## src/rtl/motor_plant.sv

```systemverilog
`default_nettype none
// ============================================================================
// Module   : motor_plant
// Brief    : Behavioural door/motor actuator. Turns motor_up/motor_dn into a
//            moving position with spin-up delay, finite step rate and end-stop
//            overrun detection; raises sticky faults on illegal drive.
// Revision : 1.0 - initial release
// ============================================================================
module motor_plant #(
  parameter int POS_W       = 8,
  parameter int TRAVEL      = 16,
  parameter int INIT_POS    = 0,
  parameter int START_DLY   = 2,
  parameter int STEP_DIV    = 4,
  parameter int OVERRUN_MAX = 8
) (
  input  logic             clk,
  input  logic             rst_n,
  input  logic             motor_up,
  input  logic             motor_dn,
  input  logic             fault_clr,
  output logic [POS_W-1:0] position,
  output logic             up_limit,
  output logic             dn_limit,
  output logic             moving,
  output logic             fault,
  output logic [1:0]       fault_code
);

  // Counter widths hold 0..N-1; at least one bit even when N is 1.
  localparam int SPIN_W = (START_DLY   > 1) ? $clog2(START_DLY)   : 1;
  localparam int STEP_W = (STEP_DIV    > 1) ? $clog2(STEP_DIV)    : 1;
  localparam int OVR_W  = (OVERRUN_MAX > 1) ? $clog2(OVERRUN_MAX) : 1;

  localparam logic [POS_W-1:0]  c_travel    = POS_W'(TRAVEL);
  localparam logic [POS_W-1:0]  c_init_pos  = POS_W'(INIT_POS);
  localparam logic [POS_W-1:0]  c_pos_zero  = '0;
  localparam logic [SPIN_W-1:0] c_spin_last = SPIN_W'(START_DLY - 1);
  localparam logic [STEP_W-1:0] c_step_last = STEP_W'(STEP_DIV - 1);
  localparam logic [OVR_W-1:0]  c_ovr_last  = OVR_W'(OVERRUN_MAX - 1);

  localparam logic [1:0] c_code_none    = 2'd0;
  localparam logic [1:0] c_code_both    = 2'd1;
  localparam logic [1:0] c_code_overrun = 2'd2;
  localparam logic [1:0] c_code_reverse = 2'd3;

  typedef enum logic [2:0] {
    ST_IDLE    = 3'd0,
    ST_SPIN_UP = 3'd1,
    ST_SPIN_DN = 3'd2,
    ST_MOVE_UP = 3'd3,
    ST_MOVE_DN = 3'd4,
    ST_FAULT   = 3'd5
  } state_t;

  state_t              r_state,      w_state;
  logic [POS_W-1:0]    r_position,   w_position;
  logic [SPIN_W-1:0]   r_spin_cnt,   w_spin_cnt;
  logic [STEP_W-1:0]   r_step_cnt,   w_step_cnt;
  logic [OVR_W-1:0]    r_ovr_cnt,    w_ovr_cnt;
  logic [1:0]          r_fault_code, w_fault_code;
  logic                w_both;

  assign w_both = motor_up & motor_dn;

  // State, position, counters and fault code; reset reloads the start position.
  always_ff @(posedge clk or negedge rst_n) begin
    if (!rst_n) begin
      r_state      <= ST_IDLE;
      r_position   <= c_init_pos;
      r_spin_cnt   <= '0;
      r_step_cnt   <= '0;
      r_ovr_cnt    <= '0;
      r_fault_code <= c_code_none;
    end else begin
      r_state      <= w_state;
      r_position   <= w_position;
      r_spin_cnt   <= w_spin_cnt;
      r_step_cnt   <= w_step_cnt;
      r_ovr_cnt    <= w_ovr_cnt;
      r_fault_code <= w_fault_code;
    end
  end

  // Next-state logic: simultaneous drive always wins, then per-state motion rules.
  always_comb begin
    w_state      = r_state;
    w_position   = r_position;
    w_spin_cnt   = r_spin_cnt;
    w_step_cnt   = r_step_cnt;
    w_ovr_cnt    = r_ovr_cnt;
    w_fault_code = r_fault_code;

    if (r_state != ST_FAULT && w_both) begin
      w_state      = ST_FAULT;
      w_fault_code = c_code_both;
    end else begin
      case (r_state)
        ST_IDLE: begin
          if (motor_up) begin
            w_state    = ST_SPIN_UP;
            w_spin_cnt = '0;
          end else if (motor_dn) begin
            w_state    = ST_SPIN_DN;
            w_spin_cnt = '0;
          end
        end

        ST_SPIN_UP: begin
          // Opposite drive during spin-up is harmless: nothing has moved yet.
          if (!motor_up) begin
            w_state    = ST_IDLE;
            w_spin_cnt = '0;
          end else if (r_spin_cnt == c_spin_last) begin
            w_state    = ST_MOVE_UP;
            w_step_cnt = '0;
            w_ovr_cnt  = '0;
          end else begin
            w_spin_cnt = r_spin_cnt + 1'b1;
          end
        end

        ST_SPIN_DN: begin
          if (!motor_dn) begin
            w_state    = ST_IDLE;
            w_spin_cnt = '0;
          end else if (r_spin_cnt == c_spin_last) begin
            w_state    = ST_MOVE_DN;
            w_step_cnt = '0;
            w_ovr_cnt  = '0;
          end else begin
            w_spin_cnt = r_spin_cnt + 1'b1;
          end
        end

        ST_MOVE_UP: begin
          if (motor_up) begin
            if (r_step_cnt == c_step_last) begin
              w_step_cnt = '0;
              if (r_position < c_travel) begin
                w_position = r_position + 1'b1;
              end
            end else begin
              w_step_cnt = r_step_cnt + 1'b1;
            end
            // Overrun only accumulates while pushing against the stop.
            if (r_position == c_travel) begin
              if (r_ovr_cnt == c_ovr_last) begin
                w_state      = ST_FAULT;
                w_fault_code = c_code_overrun;
              end else begin
                w_ovr_cnt = r_ovr_cnt + 1'b1;
              end
            end else begin
              w_ovr_cnt = '0;
            end
          end else if (motor_dn) begin
            w_state      = ST_FAULT;
            w_fault_code = c_code_reverse;
          end else begin
            w_state    = ST_IDLE;
            w_step_cnt = '0;
            w_ovr_cnt  = '0;
          end
        end

        ST_MOVE_DN: begin
          if (motor_dn) begin
            if (r_step_cnt == c_step_last) begin
              w_step_cnt = '0;
              if (r_position != c_pos_zero) begin
                w_position = r_position - 1'b1;
              end
            end else begin
              w_step_cnt = r_step_cnt + 1'b1;
            end
            if (r_position == c_pos_zero) begin
              if (r_ovr_cnt == c_ovr_last) begin
                w_state      = ST_FAULT;
                w_fault_code = c_code_overrun;
              end else begin
                w_ovr_cnt = r_ovr_cnt + 1'b1;
              end
            end else begin
              w_ovr_cnt = '0;
            end
          end else if (motor_up) begin
            w_state      = ST_FAULT;
            w_fault_code = c_code_reverse;
          end else begin
            w_state    = ST_IDLE;
            w_step_cnt = '0;
            w_ovr_cnt  = '0;
          end
        end

        ST_FAULT: begin
          // Exit only once the controller has let go of both drives.
          if (fault_clr && !motor_up && !motor_dn) begin
            w_state      = ST_IDLE;
            w_fault_code = c_code_none;
            w_spin_cnt   = '0;
            w_step_cnt   = '0;
            w_ovr_cnt    = '0;
          end
        end

        default: begin
          w_state = ST_IDLE;
        end
      endcase
    end
  end

  assign position   = r_position;
  assign up_limit   = (r_position == c_travel);
  assign dn_limit   = (r_position == c_pos_zero);
  assign moving     = (r_state == ST_MOVE_UP) || (r_state == ST_MOVE_DN);
  assign fault      = (r_state == ST_FAULT);
  assign fault_code = r_fault_code;

endmodule
`default_nettype wire

```

## config.mk

```make
export PLATFORM = asap7
export DESIGN_NAME = motor_plant
export DESIGN_NICKNAME = d
export VERILOG_FILES = /design/src/rtl/motor_plant.sv
export SDC_FILE = /design/constraint.sdc
export NUM_CORES = 1
export LEC_CHECK = 0
export ABC_AREA = 1
export BUFFER_PORTS_ARGS = -buffer_cell BUFx4_ASAP7_75t_R
export CAP_MARGIN = 20
export CORE_MARGIN = 1.2
export CORE_UTILIZATION = 60
export CORNER = BC
export DETAILED_ROUTE_END_ITERATION = 8
export GPL_ROUTABILITY_DRIVEN = 0
export PLACE_DENSITY = 0.79
export SLEW_MARGIN = 0
export SYNTH_ARGS = -nofsm -noshare
export SYNTH_HDL_FRONTEND = slang
export SYNTH_SLANG_ARGS = --single-unit
```

## constraint.sdc

```tcl
# times in ps, capacitances in fF
create_clock -name clk -period 250 [get_ports clk]
set_input_delay 25 -clock clk [delete_from_list [all_inputs] [get_ports clk]]
set_output_delay 25 -clock clk [all_outputs]
set_load 10 [all_outputs]
```

==> results of run 1 <==
==> layout make-up <==
type                       count  area (µm²)  share of cell area
sequential                    19        7.20               0.228
clock buffer                   4       0.292             0.00923
tie                           19       0.831              0.0263
multi-input combinational    159        17.9               0.566
inverter                      34        1.62              0.0512
timing repair buffer          24        2.35              0.0743
tap                           48        1.40              0.0443
==> report_power, final <==
part / switching [mW] / total, mW / internal (mW)
Combinational: 0.540 / 0.863 / 0.324
Clock: 0.0367 / 0.0582 / 0.0214
Sequential: 0.0399 / 0.186 / 0.146
Total: 0.616 / 1.11 / 0.491
==> sequential cells by signal, indices dropped and copies added, names as in the netlist <==
| signal | flops |
|---|---|
| fault_code | 2 |
| r_state | 3 |
| position | 8 |
| r_spin_cnt | 1 |
| r_step_cnt | 2 |
| r_ovr_cnt | 3 |
==> per-stage QoR <==
step	total power [mW]	hold slack, ps	worst slack [ps]	area, µm²
floorplan	0.944	8.10	31.1	28.3
global placement	1.05	33.8	26.0	31.2
detailed placement	1.05	33.7	24.2	31.2
CTS	1.11	3.57	20.0	31.6
global route	1.15	1.76	12.9	31.6
finish	1.11	3.41	18.4	31.6
==> worst paths after layout <==
path                       slack [ps]                      start                        end
hold reg to reg                    46  r_step_cnt[1]$_DFFE_PN0P_  r_step_cnt[1]$_DFFE_PN0P_
min in group clk                   28                  fault_clr     r_state[2]$_DFFE_PN0P_
setup reg to reg                   18     r_state[0]$_DFFE_PN0P_    position[1]$_DFFE_PN0P_
max in group asynchronous         233                      rst_n     r_state[0]$_DFFE_PN0P_
hold / removal                      3                      rst_n    position[1]$_DFFE_PN0P_
setup / recovery                   18     r_state[0]$_DFFE_PN0P_    position[1]$_DFFE_PN0P_
==> logic make-up after synthesis <==
group	after synthesis
AND/OR/NAND/NOR	82
AO/OA/AOI/OAI	63
buffers and inverters	40
flip-flops	19
XOR/XNOR	13
adder cells (fa/ha/maj)	1
other	1
==> placed cells by master, fill, tap and decap left out, drive strengths merged, types with 2 or more instances in the layout <==
cell type and n:
INV 34, NAND2 31, BUF 28, OAI21 23, NOR2 21, DFFASRHQN 19
TIEHI 19, AO21 15, AOI21 15, XOR2 12, AND3 10, AND2 8
AND4 6, OA21 6, OAI22 2, OR4 2, NAND3 2
==> repair_timing <==
action | CTS | global route
endpoints found under the setup margin | 0 | 0
hold buffers | 1 | 0
setup buffers | 0 | 0
endpoints found under the hold margin | 19 | 0
==> routing by layer <==
layer	vias to the layer above	part of all wire	track usage
M7	-	0	0
M5	0	0.030	0.0223
M6	0	0	0
M2	1091	0.36	0.165
M1	762	-	-
M4	14	0.057	0.0128
M3	78	0.55	0.166
==> metrics.txt, run 1 <==
post-synthesis async set-or-reset flop share=1.00; simple logic cell fraction of the synthesized area=0.310; vias in the first global route=1842; cell repeated most along the worst path=NOR2x2; Clock Tree Buf Depth=2; minimum clock period=232 ps; die area=between 80 and 90 µm²; Post-synth top cells=INVx1, NAND2x1, OAI21x1; Slew Limit Fails=0; Critical Path Start Type=flop; WP buf/inv=2; drt first pass iters=4; Crit Path Category=reg2reg; Setup TNS=0 ps; Final Hold Violating Endpoints=0; final net count=266; PwrDens=35100 nW/µm²; M2 wire length=185 µm; CP Data Required Time=about 270 ps; Worst path top cell family by delay=simple AND/OR/NAND/NOR gates; adder-cell share of the synthesized area=0.00741; CP arrival=roughly 250 ps; synthesis-stage register bit count=19; Final setup viols=0; post-synth top area cell=DFFASRHQNx1; Routed WL per cell=between 1.5 and 2 µm; complex-gate fraction of the synthesized area=0.253; share of layout cells above drive strength 1=0.282; register area share after synthesis=0.261; clk_skew=3.19 ps; clk sink count=19; ANT nets after route=0; post-synthesis xor/xnor area fraction=0.0788; Leak=18.5 nW; top cell type's share of synthesized area=0.261; Yosys warning total=1; max-capacitance violation count=0; M3 wire len=277 µm; Worst R2R Path Depth=8; Slew Limit Headroom=0.798; Core ar.=43.4 µm²; worst-path maximum fanout=10; Initial Utilization=0.635; Root Buffer=BUFx2; M4 wire len=29 µm; Worst-Skew Late Latency=35 ps; total grt overflow=0; first-pass GRT wire length=851 µm; area of the mapped netlist=roughly 28 µm²; Crit path largest cell delay=52 ps; Hold WC Path Type=in2async; DRC viols=0; drt via density=roughly 6.3; Core Rows=24; vias after detailed routing=1945; Reg clk slew, reported paths=approximately 26 ps; Synth Area per Inst=0.126 µm²; top cells by area, synth=DFFASRHQNx1, OAI21x1, NAND2x1; DR iter-0 viols=22; DP Wirelength=423 µm; top-count cell post-synth=INVx1; Antenna Cells=0; actual slew at the worst max-slew pin=64.6 ps; CTS buffer count=3; Boundary Pins=19; Cell Chain, Critical Path=BUFx3, INVx1, AND3x4, NOR2x2, OR4x2, NOR2x2, NAND2x1, NAND2x2; status=completed; Syn-to-layout area delta=14.6%; Cell variety after synth=34; CTS tree=done; Crit. End Element=flop; main combinational cell family by area after synthesis=simple AND/OR/NAND/NOR gates; Fmax=4.32 GHz; port buffer count=18; Resize count post-CTS=0; die width=9.18 µm; Post-Layout Cell Count=307; Worst path slowest cell=DFFASRHQNx1; largest net degree at the start of global routing=20; worst vdd ir=0.00553 V; H-tree depth=1; cell count along the critical path=8; fin crit share=0.927; ys flop type=DFFASRHQNx1; final wirelength=between 500 and 600 µm; unrepaired setup endpoints after global routing=no; Fill cells=256; All-Layer GR Usage=0.0766; placed insts=302; post-synthesis cell count=219; Util after Layout=0.728; Die H=slightly above 9 µm
(Power assumes the default switching activity.)
==> run 2, diff against run 1 <==
--- a/config.mk
+++ b/config.mk
@@ -5,15 +5,15 @@
 export SDC_FILE = /design/constraint.sdc
 export NUM_CORES = 1
 export LEC_CHECK = 0
-export ABC_AREA = 1
+export ABC_AREA = 0
 export BUFFER_PORTS_ARGS = -buffer_cell BUFx4_ASAP7_75t_R
 export CAP_MARGIN = 20
 export CORE_MARGIN = 1.2
-export CORE_UTILIZATION = 60
+export CORE_UTILIZATION = 55
 export CORNER = BC
 export DETAILED_ROUTE_END_ITERATION = 8
 export GPL_ROUTABILITY_DRIVEN = 0
-export PLACE_DENSITY = 0.79
+export PLACE_DENSITY = 0.74
 export SLEW_MARGIN = 0
 export SYNTH_ARGS = -nofsm -noshare
 export SYNTH_HDL_FRONTEND = slang
==> run 2 against run 1 <==
Die area decreased by 4.1%. Wire length rose by 1.4%. Global-route usage is 0.66 points higher. Cell count fell by 11%.
==> metrics.txt, run 2 <==
clk_skew=2.86 ps (-0.328 ps); Leak=16.8 nW (-9.4%); minimum clock period=234 ps (+1.90 ps); Cell variety after synth=37 (+8.8%); max-capacitance violation count=0 (unchanged); All-Layer GR Usage=0.0832 (+0.00663); Worst path top cell family by delay=simple AND/OR/NAND/NOR gates; vias after detailed routing=1949 (+0.21%); share of layout cells above drive strength 1=0.342 (+0.0603); Die H=8.99 µm (-2.1%); actual slew at the worst max-slew pin=75.0 ps (+10.3 ps); Critical Path Start Type=flop; final wirelength=514 µm (+1.4%); register area share after synthesis=0.302 (+0.0404); top cells by area, synth=DFFASRHQNx1, OA21x2, AND3x1; Post-synth top cells=INVx1, DFFASRHQNx1, OA21x2; first-pass GRT wire length=856 µm (+0.59%); Final Power=1.01 mW (-8.6%); Final setup viols=0 (unchanged); CP Data Required Time=273 ps (about the same); Routed WL per cell=1.88 µm (+14%); largest net degree at the start of global routing=20 (unchanged); Fill cells=236 (-7.8%); commonest non-fill, non-tap cells in the layout=INVx1, DFFASRHQNx1, TIEHIx1, OA21x2, BUFx4; Core ar.=40.6 µm² (-6.5%); clk sink count=19 (unchanged); WP buf/inv=1 (-1); ANT nets after route=0 (unchanged); PwrDens=36300 nW/µm² (+3.6%); postcts setup bufs=0 (unchanged); post-synthesis async set-or-reset flop share=1.00 (unchanged); Slew Limit Headroom=0.766 (-0.0322); max FFs per register=8 (unchanged); H-tree depth=1 (unchanged); Boundary Pins=19 (unchanged); ys flop type=DFFASRHQNx1; DR iter-0 viols=48 (+120%); DRC viols=0 (unchanged); die width=8.99 µm (-2.1%); total grt overflow=0 (unchanged); die area=80.8 µm² (-4.1%); Resize count post-CTS=0 (unchanged); Core Rows=23 (-4.2%); Hold WC Path Type=in2async; Setup TNS=0 ps (unchanged); area of the mapped netlist=23.9 µm² (-13%); CTS tree=done; final net count=235 (-12%); unrepaired setup endpoints after global routing=no; Slew Limit Fails=0 (unchanged); vias in the first global route=1794 (-2.6%); Syn-to-layout area delta=16.7%; Final Hold Violating Endpoints=0 (unchanged); Fmax=4.28 GHz (-0.81%); post-synth top area cell=DFFASRHQNx1; Worst path slowest cell=DFFASRHQNx1; port buffer count=18 (unchanged); Crit Path Category=reg2reg; Root Buffer=BUFx2; Synth Area per Inst=0.125 µm² (-0.69%); commonest non-fill, non-tap cell in the layout=INVx1; post-synthesis cell count=191 (-13%); Clock Tree Buf Depth=2 (unchanged); Worst-Skew Late Latency=36 ps (about the same); worst vdd ir=0.0104 V (+87%); flop2flop setup slack=16 ps (-2 ps); worst-path maximum fanout=12 (+2); status=completed; Initial Utilization=0.588 (-0.0469); drt via density=7.11 (+12%); Antenna Cells=0 (unchanged); Crit. End Element=flop; drt first pass iters=3 (-1); top cell type's share of synthesized area=0.302 (+0.0404); synthesis-stage register bit count=19 (unchanged); CTS buffer count=3 (unchanged); Final WS setup=16.5 ps (-1.90 ps); post-place setup slack=23.6 ps (-0.599 ps); CTS hold repair buffers=1 (unchanged); Reg clk slew, reported paths=28 ps (+2 ps); DP Wirelength=393 µm (-7.2%); Cell Chain, Critical Path=NAND2x1, OR2x2, INVx2, AO21x1, OR4x1, OR3x1, AOI21x1; Yosys warning total=1 (unchanged); top-count cell post-synth=INVx1; fin crit share=0.934 (+0.00760); Crit path largest cell delay=53 ps (about the same); CP arrival=256 ps (+2 ps)
run 2: cell types whose count changed after synthesis, sizes merged, moves of 6 or more:
cell / previous run / this run
OR3: 1 / 10
OA21: 6 / 18
NAND2: 31 / 10
AOI21: 15 / 7
OA211: 0 / 6
OAI21: 23 / 4
NOR2: 21 / 12
INV: 34 / 24
BUF: 6 / 13
XOR2: 12 / 0
XNOR2: 1 / 7
run 2: power by group:
part	internal [mW]	leakage [nW]	switching, mW
Combinational	0.306	14.3	0.407
Clock	0.0191	0.196	0.0414
Sequential	0.176	2.25	0.0632
run 2: cells by family (layout without fill, tap and decap cells):
kind of cell	Yosys count	count (layout)	synth area share
AND/OR/NAND/NOR	74	74	0.302
AO/OA/AOI/OAI	52	52	0.241
buffers and inverters	37	56	0.0947
flip-flops	19	19	0.302
XOR/XNOR	7	7	0.0501
adder cells (fa/ha/maj)	1	1	0.00855
other	1	19	0.00183
run 2: worst paths after layout:
kind | end | cells past startpoint | startpoint
setup / recovery | r_ovr_cnt[2]$_DFFE_PN0P_ | 7 | r_state[1]$_DFFE_PN0P_
hold / removal | r_spin_cnt$_DFFE_PN0P_ | 2 | rst_n
hold reg to reg | r_step_cnt[1]$_DFFE_PN0P_ | 1 | r_step_cnt[1]$_DFFE_PN0P_
setup reg to reg | r_ovr_cnt[2]$_DFFE_PN0P_ | 7 | r_state[1]$_DFFE_PN0P_
max in group asynchronous | fault_code[1]$_DFFE_PN0P_ | 2 | rst_n
min in group clk | r_spin_cnt$_DFFE_PN0P_ | 5 | fault_clr
run 2: cell type report:
class | count | area (µm²) | share of cell area
Multi-Input combinational cell | 134 | 14.4 | 0.515
Sequential cell | 19 | 7.20 | 0.259
Timing Repair Buffer | 28 | 2.70 | 0.0968
Tap cell | 46 | 1.34 | 0.0481
Inverter | 24 | 1.12 | 0.0403
Tie cell | 19 | 0.831 | 0.0298
Clock buffer | 3 | 0.219 | 0.00785
Clock inverter | 1 | 0.0875 | 0.00314
run 2: through the flow:
| stage | utilization | hold slack, ps | cell area [µm²] | cells |
|---|---|---|---|---|
| 3_3_place_gp | 0.677 | 34.0 | 27.5 | 269 |
| 3_5_place_dp | 0.677 | 33.9 | 27.5 | 269 |
| 6_report | 0.687 | 1.02 | 27.9 | 274 |
| 4_1_cts | 0.687 | 1.68 | 27.9 | 274 |
| 5_1_grt | 0.687 | 0.687 | 27.9 | 274 |
| 2_1_floorplan | - | 8.10 | 24.7 | 209 |
run 2: metal layers:
metal / track usage / vias to the layer above / routed length [µm]
M1: - / 713 / -
M6: 0 / 0 / 0
M4: 0.0146 / 17 / 49
M3: 0.175 / 158 / 270
M2: 0.192 / 1061 / 184
M7: 0 / - / 0
M5: 0.0179 / 0 / 8
==> run 3, diff against run 2 <==
--- a/config.mk
+++ b/config.mk
@@ -14,6 +14,7 @@
 export DETAILED_ROUTE_END_ITERATION = 8
 export GPL_ROUTABILITY_DRIVEN = 0
 export PLACE_DENSITY = 0.74
+export RECOVER_POWER = 25
 export SLEW_MARGIN = 0
 export SYNTH_ARGS = -nofsm -noshare
 export SYNTH_HDL_FRONTEND = slang
==> run 3 against run 2 <==
Worst setup slack unchanged. Power is essentially flat. Highest routed layer unchanged. Largest power group unchanged. Die area unchanged. Largest cell class unchanged. Combinational power is essentially flat. Critical path type unchanged. Wire length unchanged. Core utilization down 0.072 points.
==> metrics.txt, run 3 (same netlist as run 2, synthesis figures left out) <==
total grt overflow=0 (unchanged); Crit. Startpoint=r_state[1]$_DFFE_PN0P_; area of the multi-input gates=14.4 µm² (unchanged); first-pass GRT wire length=856 µm (unchanged); GR Util M4=0.0146 (unchanged); Die H=8.99 µm (unchanged); status=completed; Fill cells=236 (unchanged); clk_skew=2.86 ps (unchanged); Hold WC Path Type=in2async; Root Buffer=BUFx2; Crit Reg-Reg Startpoint=r_state[1]$_DFFE_PN0P_; max-capacitance violation count=0 (unchanged); drt first pass iters=3 (unchanged); Core Rows=23 (unchanged); Final setup viols=0 (unchanged); Syn-to-layout area delta=16.6%; Slew Limit Fails=0 (unchanged); DP Wirelength=393 µm (unchanged); Core ar.=40.6 µm² (unchanged); All-Layer GR Usage=0.0832 (unchanged); port buffer count=18 (unchanged); PwrDens=36400 nW/µm² (about the same); CP arrival=256 ps (about the same); Fmax=4.28 GHz (unchanged); drt via density=7.11 (unchanged); Worst-Skew Late Latency=36 ps (about the same); worst-path maximum fanout=12 (unchanged); final net count=235 (unchanged); worst vdd ir=0.0104 V (about the same); Reg clk slew, reported paths=28 ps (about the same); Crit Path Category=reg2reg; CTS buffer count=3 (unchanged); die width=8.99 µm (unchanged); Initial Utilization=0.588 (unchanged); GRT M2 Usage=0.192 (unchanged); minimum clock period=234 ps (unchanged); DRC viols=0 (unchanged); Leak=16.7 nW (-0.19%); Antenna Cells=0 (unchanged); Final Power=1.01 mW (about the same); CTS tree=done; Resize count post-CTS=0 (unchanged); die area=80.8 µm² (unchanged); clk sink count=19 (unchanged); commonest non-fill, non-tap cells in the layout=INVx1, DFFASRHQNx1, TIEHIx1, OA21x2, BUFx4; ANT nets after route=0 (unchanged); largest net degree at the start of global routing=20 (unchanged); DR iter-0 viols=48 (unchanged); final wirelength=514 µm (unchanged); H-tree depth=1 (unchanged); register area=7.20 µm² (unchanged); Critical Path Start Type=flop; commonest non-fill, non-tap cell in the layout=INVx1; vias in the first global route=1794 (unchanged); CP Data Required Time=273 ps (about the same); Final Hold Violating Endpoints=0 (unchanged); most used routing layer=M2; Clock Tree Buf Depth=2 (unchanged); Global Route M3 Usage=0.175 (unchanged); fin crit share=0.934 (unchanged); share of layout cells above drive strength 1=0.342 (unchanged); Slew Limit Headroom=0.766 (unchanged); vias after detailed routing=1949 (unchanged); Boundary Pins=19 (unchanged); actual slew at the worst max-slew pin=75.0 ps (unchanged); unrepaired setup endpoints after global routing=no; max FFs per register=8 (unchanged); Setup TNS=0 ps (unchanged); Routed WL per cell=1.88 µm (unchanged); Crit. End Element=flop
-- run 3: final timing paths --
check / endpoint / slack, ps / cells after the start
max: r_ovr_cnt[2]$_DFFE_PN0P_ / 16 / 7
min: r_spin_cnt$_DFFE_PN0P_ / 4 / 2
max reg2reg: r_ovr_cnt[2]$_DFFE_PN0P_ / 16 / 7
min reg2reg: r_step_cnt[1]$_DFFE_PN0P_ / 39 / 1
max in group asynchronous: fault_code[1]$_DFFE_PN0P_ / 229 / 2
min in group clk: r_spin_cnt$_DFFE_PN0P_ / 32 / 5
-- run 3: power by group --
group	switching (mW)	total [mW]	internal [mW]
Clock	0.0414	0.0605	0.0191
Sequential	0.0632	0.239	0.176
Combinational	0.407	0.713	0.306
Total	0.511	1.01	0.501
-- run 3: area by class of cell --
cell class                      instances  share of cell area
Inverter                               24              0.0403
Tap cell                               46              0.0482
Clock buffer                            3             0.00786
Clock inverter                          1             0.00314
Multi-Input combinational cell        134               0.516
Timing Repair Buffer                   28              0.0959
Tie cell                               19              0.0299
Sequential cell                        19               0.259
-- run 3: routing by layer --
layer	vias to the layer above	wire length, µm
M2	1061	184
M5	0	8
M4	17	49
M6	0	0
M1	713	-
M3	158	270
M7	-	0
-- run 3: worst max-delay path: stages (launching register included) --
cell	delay, ps
DFFASRHQNx1	53
NAND2x1	17
OR2x2	20
INVx2	17
AO21x1	25
OR4x1	46
OR3x1	28
AOI21x1	9
-- run 3: per-stage QoR --
| stage | instance area, µm² | utilization | hold WS (ps) | cells | setup slack (ps) |
|---|---|---|---|---|---|
| final | 27.8 | 0.686 | 3.94 | 274 | 16.5 |
| after global routing | 27.8 | 0.686 | 3.56 | 274 | 10.0 |
| after CTS | 27.9 | 0.687 | 1.68 | 274 | 20.8 |
| after detailed placement | 27.5 | 0.677 | 33.9 | 269 | 23.6 |
| after global placement | 27.5 | 0.677 | 34.0 | 269 | 25.1 |
| after floorplan | 24.7 | - | 8.10 | 209 | 24.7 |
-- run 3: timing repair --
action	CTS	global route
hold buffers	1	0
endpoints found under the setup margin	0	0
endpoints found under the hold margin	19	0
setup buffers	0	0
